<file path="config.mk">
export PLATFORM = asap7
export DESIGN_NAME = qspi_req_arb
export DESIGN_NICKNAME = d
export VERILOG_FILES = /design/src/rtl/qspi_req_arb_pkg.sv /design/src/rtl/qspi_req_arb_fetch_buf.sv /design/src/rtl/qspi_req_arb.sv
export SDC_FILE = /design/constraint.sdc
export NUM_CORES = 1
export LEC_CHECK = 0
export BUFFER_PORTS_ARGS = -buffer_cell BUFx2_ASAP7_75t_R
export CORE_ASPECT_RATIO = 1.75
export CORE_UTILIZATION = 25
export CORNER = BC
export CTS_CLUSTER_SIZE = 24
export DETAILED_ROUTE_END_ITERATION = 6
export GPL_TIMING_DRIVEN = 0
export PLACE_DENSITY_LB_ADDON = 0.1
export SETUP_SLACK_MARGIN = 50.0
export SYNTH_ARGS = -nofsm -noshare
export SYNTH_HDL_FRONTEND = slang
export SYNTH_SLANG_ARGS = --single-unit
</file>
<file path="constraint.sdc">
# times in ps, capacitances in fF
create_clock -name clk -period 280 [get_ports clk]
set_clock_uncertainty 10 [all_clocks]
set_input_delay 28 -clock clk [delete_from_list [all_inputs] [get_ports clk]]
set_output_delay 28 -clock clk [all_outputs]
set_load 1 [all_outputs]
</file>
<file path="src/rtl/qspi_req_arb_pkg.sv">
// Shared types and helpers for the qspi_if request arbiter front end.
package qspi_req_arb_pkg;

    // Default flash address width forwarded to qspi_if
    localparam int ADR_W_DEF    = 24;
    // Default number of data grants tolerated while a fetch waits
    localparam int FAIR_MAX_DEF = 2;

    // Arbiter states: idle plus one busy state per kind of qspi_if access
    typedef enum logic [1:0] {
        ST_IDLE  = 2'd0,
        ST_RD_IF = 2'd1,
        ST_RD_D  = 2'd2,
        ST_WR_D  = 2'd3
    } arb_state_e;

    // Client access size codes (3 behaves as a word)
    typedef enum logic [1:0] {
        SZ_BYTE     = 2'd0,
        SZ_HALF     = 2'd1,
        SZ_WORD     = 2'd2,
        SZ_WORD_ALT = 2'd3
    } size_e;

    // qspi_if length qualifiers: both low means a single byte
    typedef struct packed {
        logic w;
        logic hw;
    } qspi_len_t;

    // Map a client size code onto qspi_if's word/halfword qualifiers
    function automatic qspi_len_t size_to_len(input logic [1:0] size);
        qspi_len_t len;
        len.w  = 1'b0;
        len.hw = 1'b0;
        case (size_e'(size))
            SZ_BYTE: ;
            SZ_HALF: len.hw = 1'b1;
            default: len.w  = 1'b1;
        endcase
        return len;
    endfunction

    // Keep the low adr_w address bits and zero everything above them
    function automatic logic [31:0] qspi_adr(input logic [31:0] adr, input int adr_w);
        logic [31:0] mask;
        mask = (adr_w >= 32) ? 32'hFFFF_FFFF : ((32'd1 << adr_w) - 32'd1);
        return adr & mask;
    endfunction

endpackage

</file>
<file path="src/rtl/qspi_req_arb_fetch_buf.sv">
// Single-entry fetch buffer: one word tagged by its flash word address.
module qspi_req_arb_fetch_buf
    import qspi_req_arb_pkg::*;
#(
    parameter int TAG_W = ADR_W_DEF - 2
) (
    input  logic             clk,
    input  logic             rst_n,
    input  logic [TAG_W-1:0] lookup_tag_i,
    output logic             hit_o,
    output logic [31:0]      word_o,
    input  logic             load_i,
    input  logic [TAG_W-1:0] load_tag_i,
    input  logic [31:0]      load_word_i,
    input  logic             inv_i,
    input  logic [TAG_W-1:0] inv_tag_i
);

    logic             valid_q;
    logic [TAG_W-1:0] tag_q;
    logic [31:0]      word_q;

    // Load on fetch completion; drop the entry when a write targets its word
    always_ff @(posedge clk or negedge rst_n) begin
        if (!rst_n) begin
            valid_q <= 1'b0;
            tag_q   <= '0;
            word_q  <= '0;
        end else if (load_i) begin
            valid_q <= 1'b1;
            tag_q   <= load_tag_i;
            word_q  <= load_word_i;
        end else if (inv_i && valid_q && (inv_tag_i == tag_q)) begin
            valid_q <= 1'b0;
        end
    end

    assign hit_o  = valid_q && (lookup_tag_i == tag_q);
    assign word_o = word_q;

endmodule

</file>
<file path="src/rtl/qspi_req_arb.sv">
// Arbitrates an instruction-fetch port and a data port onto qspi_if's
// single-pulse read/write request interface, with a one-word fetch buffer.
module qspi_req_arb
    import qspi_req_arb_pkg::*;
#(
    parameter int ADR_W    = ADR_W_DEF,
    parameter int FAIR_MAX = FAIR_MAX_DEF   // must be at least 1
) (
    input  logic        clk,
    input  logic        rst_n,
    // instruction fetch client
    input  logic        if_req_i,
    input  logic [31:0] if_adr_i,
    output logic        if_ack_o,
    output logic [31:0] if_rdata_o,
    // data client
    input  logic        d_re_i,
    input  logic        d_we_i,
    input  logic [1:0]  d_size_i,
    input  logic [31:0] d_adr_i,
    input  logic [31:0] d_wdata_i,
    output logic        d_ack_o,
    output logic [31:0] d_rdata_o,
    // qspi_if side
    output logic        read_req_o,
    output logic        write_req_o,
    output logic        read_w_o,
    output logic        read_hw_o,
    output logic        write_w_o,
    output logic        write_hw_o,
    output logic [31:0] read_adr_o,
    output logic [31:0] write_adr_o,
    output logic [31:0] write_data_o,
    input  logic        read_valid_i,
    input  logic        write_finish_i,
    input  logic [31:0] read_data_i
);

    localparam int TAG_W = ADR_W - 2;
    localparam int CNT_W = $clog2(FAIR_MAX + 1);
    localparam logic [CNT_W-1:0] FAIR_CNT_MAX = CNT_W'(FAIR_MAX);

    arb_state_e       state_q, state_d;
    logic [CNT_W-1:0] fair_cnt_q, fair_cnt_d;

    logic        read_req_q, read_req_d;
    logic        write_req_q, write_req_d;
    logic        read_w_q, read_w_d;
    logic        read_hw_q, read_hw_d;
    logic        write_w_q, write_w_d;
    logic        write_hw_q, write_hw_d;
    logic [31:0] read_adr_q, read_adr_d;
    logic [31:0] write_adr_q, write_adr_d;
    logic [31:0] write_data_q, write_data_d;
    logic        if_ack_q, if_ack_d;
    logic        d_ack_q, d_ack_d;
    logic [31:0] if_rdata_q, if_rdata_d;
    logic [31:0] d_rdata_q, d_rdata_d;

    logic        buf_hit;
    logic [31:0] buf_word;
    logic        buf_load;
    logic        buf_inv;

    qspi_len_t   d_len;
    logic        fetch_forced;

    assign d_len        = size_to_len(d_size_i);
    // A waiting fetch overrides data once the data side has used its quota
    assign fetch_forced = if_req_i && (fair_cnt_q == FAIR_CNT_MAX);

    qspi_req_arb_fetch_buf #(
        .TAG_W (TAG_W)
    ) u_fetch_buf (
        .clk          (clk),
        .rst_n        (rst_n),
        .lookup_tag_i (if_adr_i[ADR_W-1:2]),
        .hit_o        (buf_hit),
        .word_o       (buf_word),
        .load_i       (buf_load),
        .load_tag_i   (read_adr_q[ADR_W-1:2]),
        .load_word_i  (read_data_i),
        .inv_i        (buf_inv),
        .inv_tag_i    (d_adr_i[ADR_W-1:2])
    );

    // Grant decision, completion handling and next values of all pulse/data registers
    always_comb begin
        state_d      = state_q;
        fair_cnt_d   = fair_cnt_q;
        read_req_d   = 1'b0;
        write_req_d  = 1'b0;
        read_w_d     = read_w_q;
        read_hw_d    = read_hw_q;
        write_w_d    = write_w_q;
        write_hw_d   = write_hw_q;
        read_adr_d   = read_adr_q;
        write_adr_d  = write_adr_q;
        write_data_d = write_data_q;
        if_ack_d     = 1'b0;
        d_ack_d      = 1'b0;
        if_rdata_d   = if_rdata_q;
        d_rdata_d    = d_rdata_q;
        buf_load     = 1'b0;
        buf_inv      = 1'b0;

        case (state_q)
            ST_IDLE: begin
                if (if_req_i && buf_hit) begin
                    // served from the buffer without touching flash
                    if_ack_d   = 1'b1;
                    if_rdata_d = buf_word;
                    fair_cnt_d = '0;
                end else if (if_req_i && (fetch_forced || !(d_we_i || d_re_i))) begin
                    state_d    = ST_RD_IF;
                    read_req_d = 1'b1;
                    read_w_d   = 1'b1;
                    read_hw_d  = 1'b0;
                    read_adr_d = qspi_adr(if_adr_i, ADR_W);
                    fair_cnt_d = '0;
                end else if (d_we_i) begin
                    // write wins when both data strobes are high
                    state_d      = ST_WR_D;
                    write_req_d  = 1'b1;
                    write_w_d    = d_len.w;
                    write_hw_d   = d_len.hw;
                    write_adr_d  = qspi_adr(d_adr_i, ADR_W);
                    write_data_d = d_wdata_i;
                    buf_inv      = 1'b1;
                    if (if_req_i && (fair_cnt_q != FAIR_CNT_MAX)) begin
                        fair_cnt_d = fair_cnt_q + CNT_W'(1);
                    end
                end else if (d_re_i) begin
                    state_d    = ST_RD_D;
                    read_req_d = 1'b1;
                    read_w_d   = d_len.w;
                    read_hw_d  = d_len.hw;
                    read_adr_d = qspi_adr(d_adr_i, ADR_W);
                    if (if_req_i && (fair_cnt_q != FAIR_CNT_MAX)) begin
                        fair_cnt_d = fair_cnt_q + CNT_W'(1);
                    end
                end
            end
            ST_RD_IF: begin
                if (read_valid_i) begin
                    state_d    = ST_IDLE;
                    if_ack_d   = 1'b1;
                    if_rdata_d = read_data_i;
                    buf_load   = 1'b1;
                end
            end
            ST_RD_D: begin
                if (read_valid_i) begin
                    state_d   = ST_IDLE;
                    d_ack_d   = 1'b1;
                    d_rdata_d = read_data_i;
                end
            end
            ST_WR_D: begin
                if (write_finish_i) begin
                    state_d = ST_IDLE;
                    d_ack_d = 1'b1;
                end
            end
            default: state_d = ST_IDLE;
        endcase
    end

    // FSM state and fairness counter
    always_ff @(posedge clk or negedge rst_n) begin
        if (!rst_n) begin
            state_q    <= ST_IDLE;
            fair_cnt_q <= '0;
        end else begin
            state_q    <= state_d;
            fair_cnt_q <= fair_cnt_d;
        end
    end

    // Registered request/ack pulses, latched request fields and returned data
    always_ff @(posedge clk or negedge rst_n) begin
        if (!rst_n) begin
            read_req_q   <= 1'b0;
            write_req_q  <= 1'b0;
            read_w_q     <= 1'b0;
            read_hw_q    <= 1'b0;
            write_w_q    <= 1'b0;
            write_hw_q   <= 1'b0;
            read_adr_q   <= '0;
            write_adr_q  <= '0;
            write_data_q <= '0;
            if_ack_q     <= 1'b0;
            d_ack_q      <= 1'b0;
            if_rdata_q   <= '0;
            d_rdata_q    <= '0;
        end else begin
            read_req_q   <= read_req_d;
            write_req_q  <= write_req_d;
            read_w_q     <= read_w_d;
            read_hw_q    <= read_hw_d;
            write_w_q    <= write_w_d;
            write_hw_q   <= write_hw_d;
            read_adr_q   <= read_adr_d;
            write_adr_q  <= write_adr_d;
            write_data_q <= write_data_d;
            if_ack_q     <= if_ack_d;
            d_ack_q      <= d_ack_d;
            if_rdata_q   <= if_rdata_d;
            d_rdata_q    <= d_rdata_d;
        end
    end

    assign read_req_o   = read_req_q;
    assign write_req_o  = write_req_q;
    assign read_w_o     = read_w_q;
    assign read_hw_o    = read_hw_q;
    assign write_w_o    = write_w_q;
    assign write_hw_o   = write_hw_q;
    assign read_adr_o   = read_adr_q;
    assign write_adr_o  = write_adr_q;
    assign write_data_o = write_data_q;
    assign if_ack_o     = if_ack_q;
    assign d_ack_o      = d_ack_q;
    assign if_rdata_o   = if_rdata_q;
    assign d_rdata_o    = d_rdata_q;

endmodule

</file>
==> qor.csv, run 1 <==
metric;value;unit
cts_root_buffer;BUFx8;
cts_sinks;211;
critical_path_class;reg -> reg;
hold_violations;0;
slew_viol_final;0;
crit_required;316;ps
place_inst;1843;
cts_buffer_depth;3;
clock_latency;62;ps
ys_seq_area_share;50.9;%
drt_first_iter_violations;201;
hold_class;in -> reg;
drv_cap;0;
synth.distinct_cells;29;
ys_warn_count;1;
ir_drop;0.00683;V
routed_wl;5420;um
viasPerCell;6.09;
diodes;0;
fin_crit;270;ps
ys_ff_latch;211;
internal-power;4170;uW
rows;122;
reg2reg_setup_slack;10;ps
fin_area;231;um2
cp_max_fo;10;
worst_ep_arrival_time;306;ps
grt_pass1_wl;7910;um
drc;0;
cp-start-kind;register;
fill_cells;3176;
cts-htree-levels;1;
outcome;finished clean;
die_area;737;um2
clock_power_share;13.3;%
die_y;35.2;um
dp_hpwl;4010;um
fin_nets;2113;
grtUsageTotal;8.70;%
post-route-period-util;96.5;%
finalSetupViolCount;0;
wl_m2;1880;um
yosysTopAreaCellShare;50.9;%
detailed_place.area;196;um2
drive_gt1_share;44.8;%
power_frac_comb;51.8;%
synth_cells;1100;
design.core.area;623;um2
dr_wl_m4;402;um
p_seq_share;34.9;%
synth_area_leaders;DFFASRHQNx1 (51%), AO21x1 (7.6%), NAND2x1 (6.0%);
clk_pin_slew;14;ps
power;6510;uW
gp_congestion;0.558;
fin_cells;2226;
power_density;28200;nW/um2
firstDrtPassIters;4;
leakagePower;0.122;uW
relSlewSlack;47.2;%
grt_start_max_net_pins;75;
fin_worst_hold_slack;3.68;ps
netlist_area;157;um2
max_freq;3.70;GHz
gr-total-overflow;0;
maxUsedRoutingLayer;M5;
fp.dieW;21.0;um
initial_core_util;25.2;%
ant_nets;0;
grt_pass1_vias;12900;
switching_share;36.0;%
avgSynthCellArea;0.143;um2
rsz0062_at_grt;true;
io_buffers;271;
cts_tree;done;
p_sw;2340;uW
areaGrowthSynthToFinish;46.8;%
pin_count;305;
setup.worst_path.end_class;register;
synth_area_leader_cell;DFFASRHQNx1;
m3_length;2930;um
tightest_slew;169;ps
vias;13600;
wire_per_inst;2.44;um
cts_made_buffers;13;
-- critical path, stage by stage (launching register included) --
cell	delay, ps
DFFASRHQNx1	43
BUFx6f	16
OAI22x1	9
OR5x1	32
OR5x1	26
OR4x2	40
BUFx6f	21
BUFx6f	15
BUFx12f	13
AND4x1	14
AOI21x1	9
-- layout make-up --
| cell class | count | area (um2) | area share [%] |
|---|---|---|---|
| Buffer | 90 | 9.45 | 4.10 |
| Clock buffer | 18 | 4.46 | 1.93 |
| Clock inverter | 3 | 0.262 | 0.114 |
| Inverter | 162 | 7.13 | 3.09 |
| Multi-Input combinational cell | 636 | 63.0 | 27.3 |
| Sequential cell | 211 | 80.0 | 34.7 |
| Tap cell | 244 | 7.12 | 3.09 |
| Tie cell | 227 | 9.93 | 4.31 |
| Timing Repair Buffer | 635 | 49.3 | 21.4 |
-- cells by family after synthesis --
| logic type | Yosys count | synth area share (%) |
|---|---|---|
| other cells | 2 | 0.0557 |
| flops | 211 | 50.9 |
| xor+xnor | 27 | 2.76 |
| compound gates | 302 | 19.6 |
| buf+inv | 252 | 9.09 |
| simple gates | 306 | 17.6 |
-- layout by cell type (no fill, tap or decap), drive strengths merged, types with 2 or more instances in the layout --
cell,instances
TIEHI,211
AO21,136
DFFASRHQN,211
AND4,25
OAI21,2
OAI22,6
XNOR2,27
NOR2,73
TIELO,16
AO22,5
BUF,743
OR4,14
INV,165
OR5,7
AOI21,58
AO32,2
AND2,12
OA21,59
AND3,63
OR3,2
OA211,33
NAND2,110
-- final timing paths --
path | start | to | cells past startpoint
min reg2reg | read_adr_o[19] | read_adr_o[19] | 1
max | u_fetch_buf.tag_q[20] | read_adr_o[10] | 10
min | if_adr_i[0] | read_adr_o[0] | 5
max in group asynchronous | rst_n | if_rdata_o[13] | 6
min in group asynchronous | rst_n | write_data_o[21] | 5
max reg2reg | u_fetch_buf.tag_q[20] | read_adr_o[10] | 10
-- per-stage QoR --
stage,setup WS (ps),TNS [ps],util (%)
final,9.82,0,37.0
after global routing,3.74,0,37.0
after CTS,11.6,0,36.8
after detailed placement,2.02,0,31.4
after global placement,-83.8,-9081,31.3
after floorplan,27.1,0,-
-- sequential cells by signal (all words and copies together), names as in the netlist, 2 cells and up --
| signal | cells |
|---|---|
| write_data_o | 32 |
| read_adr_o | 24 |
| u_fetch_buf.word_o | 32 |
| state_q | 2 |
| write_adr_o | 24 |
| fair_cnt_q | 2 |
| if_rdata_o | 32 |
| d_rdata_o | 32 |
| u_fetch_buf.tag_q | 22 |
-- repair_timing --
item,4_1_cts,5_1_grt
setup endpoints to repair,146,165
setup buffers,34,7
gates cloned,10,3
pin swaps,11,12
hold buffers,308,0
gates resized for setup,56,21
endpoints found under the hold margin,301,0
-- power groups by stage --
stage / combinational, uW / clock [uW] / sequential (uW)
2_1_floorplan: 2120 / 0 / 2270
3_3_place_gp: 2970 / 0 / 2340
4_1_cts: 3380 / 889 / 2270
3_5_place_dp: 2980 / 0 / 2330
6_report: 3370 / 868 / 2270
5_1_grt: 3560 / 920 / 2300
-- synth_stat cells (all sizes together) --
cell / count
OR2: 1
NAND2: 109
TIEHI: 1
AOI21: 58
BUF: 90
INV: 162
NOR2: 73
AND3: 63
OR5: 7
OR4: 14
AO22: 5
OAI22: 6
XNOR2: 27
TIELO: 1
OA211: 33
OR3: 2
AO32: 2
AND2: 12
OA31: 1
OAI21: 2
AO21: 136
OA21: 59
DFFASRHQN: 211
AND4: 25
-- routing by layer --
metal	vias to the layer above	track usage [%]
M3	632	20.1
M5	0	2.42
M2	7733	17.3
M7	-	0
M6	0	0
M1	5091	-
M4	99	2.01
No activity file was read; power rests on OpenSTA's default activity.
==> run 2: changes to the inputs <==
--- a/config.mk
+++ b/config.mk
@@ -5,6 +5,7 @@
 export SDC_FILE = /design/constraint.sdc
 export NUM_CORES = 1
 export LEC_CHECK = 0
+export ABC_AREA = 1
 export BUFFER_PORTS_ARGS = -buffer_cell BUFx2_ASAP7_75t_R
 export CORE_ASPECT_RATIO = 1.75
 export CORE_UTILIZATION = 25
==> constraint.sdc (replaced) <==
# times in ps, capacitances in fF
create_clock -name clk -period 235 [get_ports clk]
set_clock_uncertainty 10 [all_clocks]
set_input_delay 23.5 -clock clk [delete_from_list [all_inputs] [get_ports clk]]
set_output_delay 23.5 -clock clk [all_outputs]
set_load 1 [all_outputs]
==> run 2 against run 1 <==
Compared with the run above: the run now ends with setup timing unresolved; largest power group unchanged; clock power grew 18%; design area grew 12%; core utilization grew 2.1 points; final cell count grew 12%; combinational power grew 38%; total power grew 30%; sequential power grew 22%; via count grew 5.5%; sequential share of layout area shrank 3.8 points; synthesized cell count grew 11%; global-route usage is essentially flat; largest cell class unchanged; synthesized area grew 6.0%.
==> qor.csv, run 2 <==
metric;value;unit;change
outcome;finished with violations;;was finished clean
violations;setup timing;;
crit_required;272;ps;was 316 ps
dp_hpwl;3930;um;was 4010 um
grt_start_max_net_pins;79;;was 75
cp-startpoint;u_fetch_buf.tag_q[7];;was u_fetch_buf.tag_q[20]
post-synth-top-count-cell;INVx1;;was DFFASRHQNx1
reg2reg_setup_slack;-25;ps;was 10 ps
fin_nets;2372;;was 2,113
switching_share;38.1;%;was 36.0%
gp_congestion;0.548;;was 0.558
fin_area;259;um2;was 231 um2
crit_end;if_rdata_o[31];;was read_adr_o[10]
fin_worst_hold_slack;2.81;ps;was 3.68 ps
synthFlopType;DFFASRHQNx1;;unchanged
gr-total-overflow;0;;unchanged
fin_crit;260;ps;was 270 ps
setup.worst_path.end_class;register;;unchanged
setup_ws;-24.5;ps;was 9.82 ps
critical_path_class;reg -> reg;;unchanged
drt_first_iter_violations;140;;was 201
r2r_start;u_fetch_buf.tag_q[7];;was u_fetch_buf.tag_q[20]
cts_made_buffers;13;;unchanged
post-route-period-util;110;%;was 96.5%
r2r_end;if_rdata_o[31];;was read_adr_o[10]
synth_area_leader_cell;DFFASRHQNx1;;unchanged
areaGrowthSynthToFinish;55.6;%;was 46.8%
slew_viol_final;0;;unchanged
crit_path_frequent_cell;NOR2x1;;was BUFx6f
synth_cells;1226;;was 1,100
pin_count;305;;unchanged
detailed_place.area;205;um2;was 196 um2
ys_seq_area_share;48.0;%;was 50.9%
avgSynthCellArea;0.136;um2;was 0.143 um2
cts-htree-levels;1;;unchanged
p_sw;3220;uW;was 2340 uW
cts_buffer_depth;3;;unchanged
cts_root_buffer;BUFx8;;unchanged
internal-power;5230;uW;was 4170 uW
power_density;32600;nW/um2;was 28,200 nW/um2
clock_power_share;12.1;%;was 13.3%
io_buffers;270;;was 271
worst_ep_arrival_time;296;ps;was 306 ps
synthArstFlopShare;100;%;unchanged
drc;0;;unchanged
clock_latency;64;ps;was 62 ps
worstPathCellList;BUFx3 -> BUFx6f -> AOI22x1 -> NAND2x1 -> NOR2x1 -> NAND2x1 -> NOR2x1 -> NAND2x2 -> NOR2x2 -> NOR2x1 -> INVx3 -> BUFx6f -> OAI21x1;;was BUFx6f -> OAI22x1 -> OR5x1 -> OR5x1 -> OR4x2 -> BUFx6f -> BUFx6f -> BUFx12f -> AND4x1 -> AOI21x1
firstDrtPassIters;3;;was 4
cts_tree;done;;unchanged
diodes;0;;unchanged
layout_common_cells;BUFx2 (719), INVx1 (234), DFFASRHQNx1 (211), TIEHIx1 (211), OAI21x1 (189);;was BUFx2 (638), DFFASRHQNx1 (211), TIEHIx1 (211)
fin_setup_tns;-1829;ps;was 0 ps
finalSetupViolCount;122;;was 0
die_y;36.1;um;was 35.2 um
wire_per_inst;2.26;um;was 2.44 um
design.core.area;661;um2;was 623 um2
leakagePower;0.137;uW;was 0.122 uW
rsz0062_at_grt;true;;unchanged
critPathMaxStageDelay;40;ps;was 43 ps
drive_gt1_share;43.9;%;was 44.8%
cp_max_fo;8;;was 10
ant_nets;0;;unchanged
synth.distinct_cells;32;;was 29
die_area;777;um2;was 737 um2
dp_slack;-51.9;ps;was 2.02 ps
grt_pass1_vias;14300;;was 12,900
routed_wl;5630;um;was 5420 um
cp-start-kind;register;;unchanged
relSlewSlack;32.4;%;was 47.2%
max_freq;3.85;GHz;was 3.70 GHz
vias;14300;;was 13,600
layout_commonest_cell;BUFx2;;unchanged
fp.dieW;21.5;um;was 21.0 um
ys_ff_latch;211;;unchanged
netlist_area;166;um2;was 157 um2
grt_pass1_wl;8400;um;was 7910 um
ys_warn_count;1;;unchanged
ir_drop;0.00707;V;was 0.00683 V
power_frac_comb;55.1;%;was 51.8%
synth_area_leaders;DFFASRHQNx1 (48%), OAI21x1 (13%), NOR2x1 (9.0%);;was DFFASRHQNx1 (51%), AO21x1 (7.6%), NAND2x1 (6.0%)
cts_sinks;211;;unchanged
p_seq_share;32.8;%;was 34.9%
drv_cap;0;;unchanged
hold_class;in -> reg;;unchanged
hold_violations;0;;unchanged
grtUsageTotal;8.75;%;was 8.70%
clk_pin_slew;14;ps;about the same
viasPerCell;5.74;;was 6.09
yosysTopAreaCellShare;48.0;%;was 50.9%
initial_core_util;25.2;%;about the same
synth.top_cells.by_count;INVx1 (239), DFFASRHQNx1 (211), OAI21x1 (189);;was DFFASRHQNx1 (211), INVx1 (162), AO21x1 (136)
tightest_slew;216;ps;was 169 ps
slowest_stage;DFFASRHQNx1;;unchanged
ff2ff_path_depth;13;;was 10
rows;126;;was 122
run 2: changes by cell type after synthesis, sizes merged, moves of 10 or more:
cell	delta
OAI21	+187
OA211	-33
OA21	-34
AO21	+10
NAND2	-51
XNOR2	-13
XOR2	+10
OR4	-11
NOR2	+100
AOI21	-56
INV	+80
AND4	-25
AND3	-34
run 2: cell type report:
class / instances / area, um2
Inverter: 242 / 10.8
Clock inverter: 4 / 0.321
Sequential cell: 211 / 80.0
Clock buffer: 16 / 4.26
Fill cell: 3369 / 402
Multi-Input combinational cell: 681 / 71.0
Tap cell: 252 / 7.35
Timing Repair Buffer: 769 / 63.3
Buffer: 90 / 12.2
Tie cell: 227 / 9.93
run 2: worst max-delay path: cells and delay by family (launching register included):
| kind | cells | cell delay, ps |
|---|---|---|
| AO/OA/AOI/OAI | 2 | 17 |
| buffers and inverters | 4 | 69 |
| flip-flops | 1 | 40 |
| AND/OR/NAND/NOR | 7 | 99 |
run 2: how the worst min path moves through the flow:
stage | from | endpoint | slack (ps) | depth (start not counted)
6_report | d_adr_i[19] | write_adr_o[19] | 3 | 6
5_1_grt | read_data_i[1] | u_fetch_buf.word_o[1] | 1 | 5
4_1_cts | d_size_i[0] | write_hw_o | -2 | 6
3_5_place_dp | d_wdata_i[4] | write_data_o[4] | 27 | 3
3_3_place_gp | d_wdata_i[30] | write_data_o[30] | 27 | 3
2_1_floorplan | rst_n | d_ack_o | -3 | 0
run 2: metal layers:
| layer | global-route usage [%] | vias to the layer above | routed length, um |
|---|---|---|---|
| M1 | - | 5572 | - |
| M5 | 2.05 | 0 | 209 |
| M6 | 0 | 0 | 0 |
| M7 | 0 | - | 0 |
| M4 | 2.00 | 143 | 346 |
| M3 | 21.2 | 577 | 3180 |
| M2 | 16.6 | 8009 | 1900 |
run 2: metrics by stage:
step / util, % / total power (uW) / instances
2_1_floorplan: - / 5570 / 1451
3_3_place_gp: 30.9 / 6610 / 1973
3_5_place_dp: 31.0 / 6620 / 1975
4_1_cts: 38.7 / 8420 / 2481
5_1_grt: 39.2 / 8810 / 2492
6_report: 39.2 / 8460 / 2492
run 2: what timing repair did:
item                       CTS  global route
gates cloned                24             2
pin swaps                   57            17
setup endpoints to repair  208           211
setup buffers               48             9
hold buffers               414             0
hold endpoints to repair   257             0
run 2: power by group through the flow:
stage	sequential (uW)	clock [uW]	combinational, uW
floorplan	2740	0	2830
global placement	2820	0	3790
detailed placement	2800	0	3810
CTS	2760	1050	4610
global route	2820	1090	4900
finish	2780	1020	4660
run 2: cell families (layout without fill, tap and decap cells):
logic type | after synthesis | after routing | share of synthesized area, %
buffers and inverters | 332 | 1121 | 10.6
AO/OA/AOI/OAI | 376 | 376 | 23.8
other | 2 | 227 | 0.0525
AND/OR/NAND/NOR | 281 | 281 | 15.2
XOR/XNOR | 24 | 24 | 2.31
flip-flops | 211 | 211 | 48.0
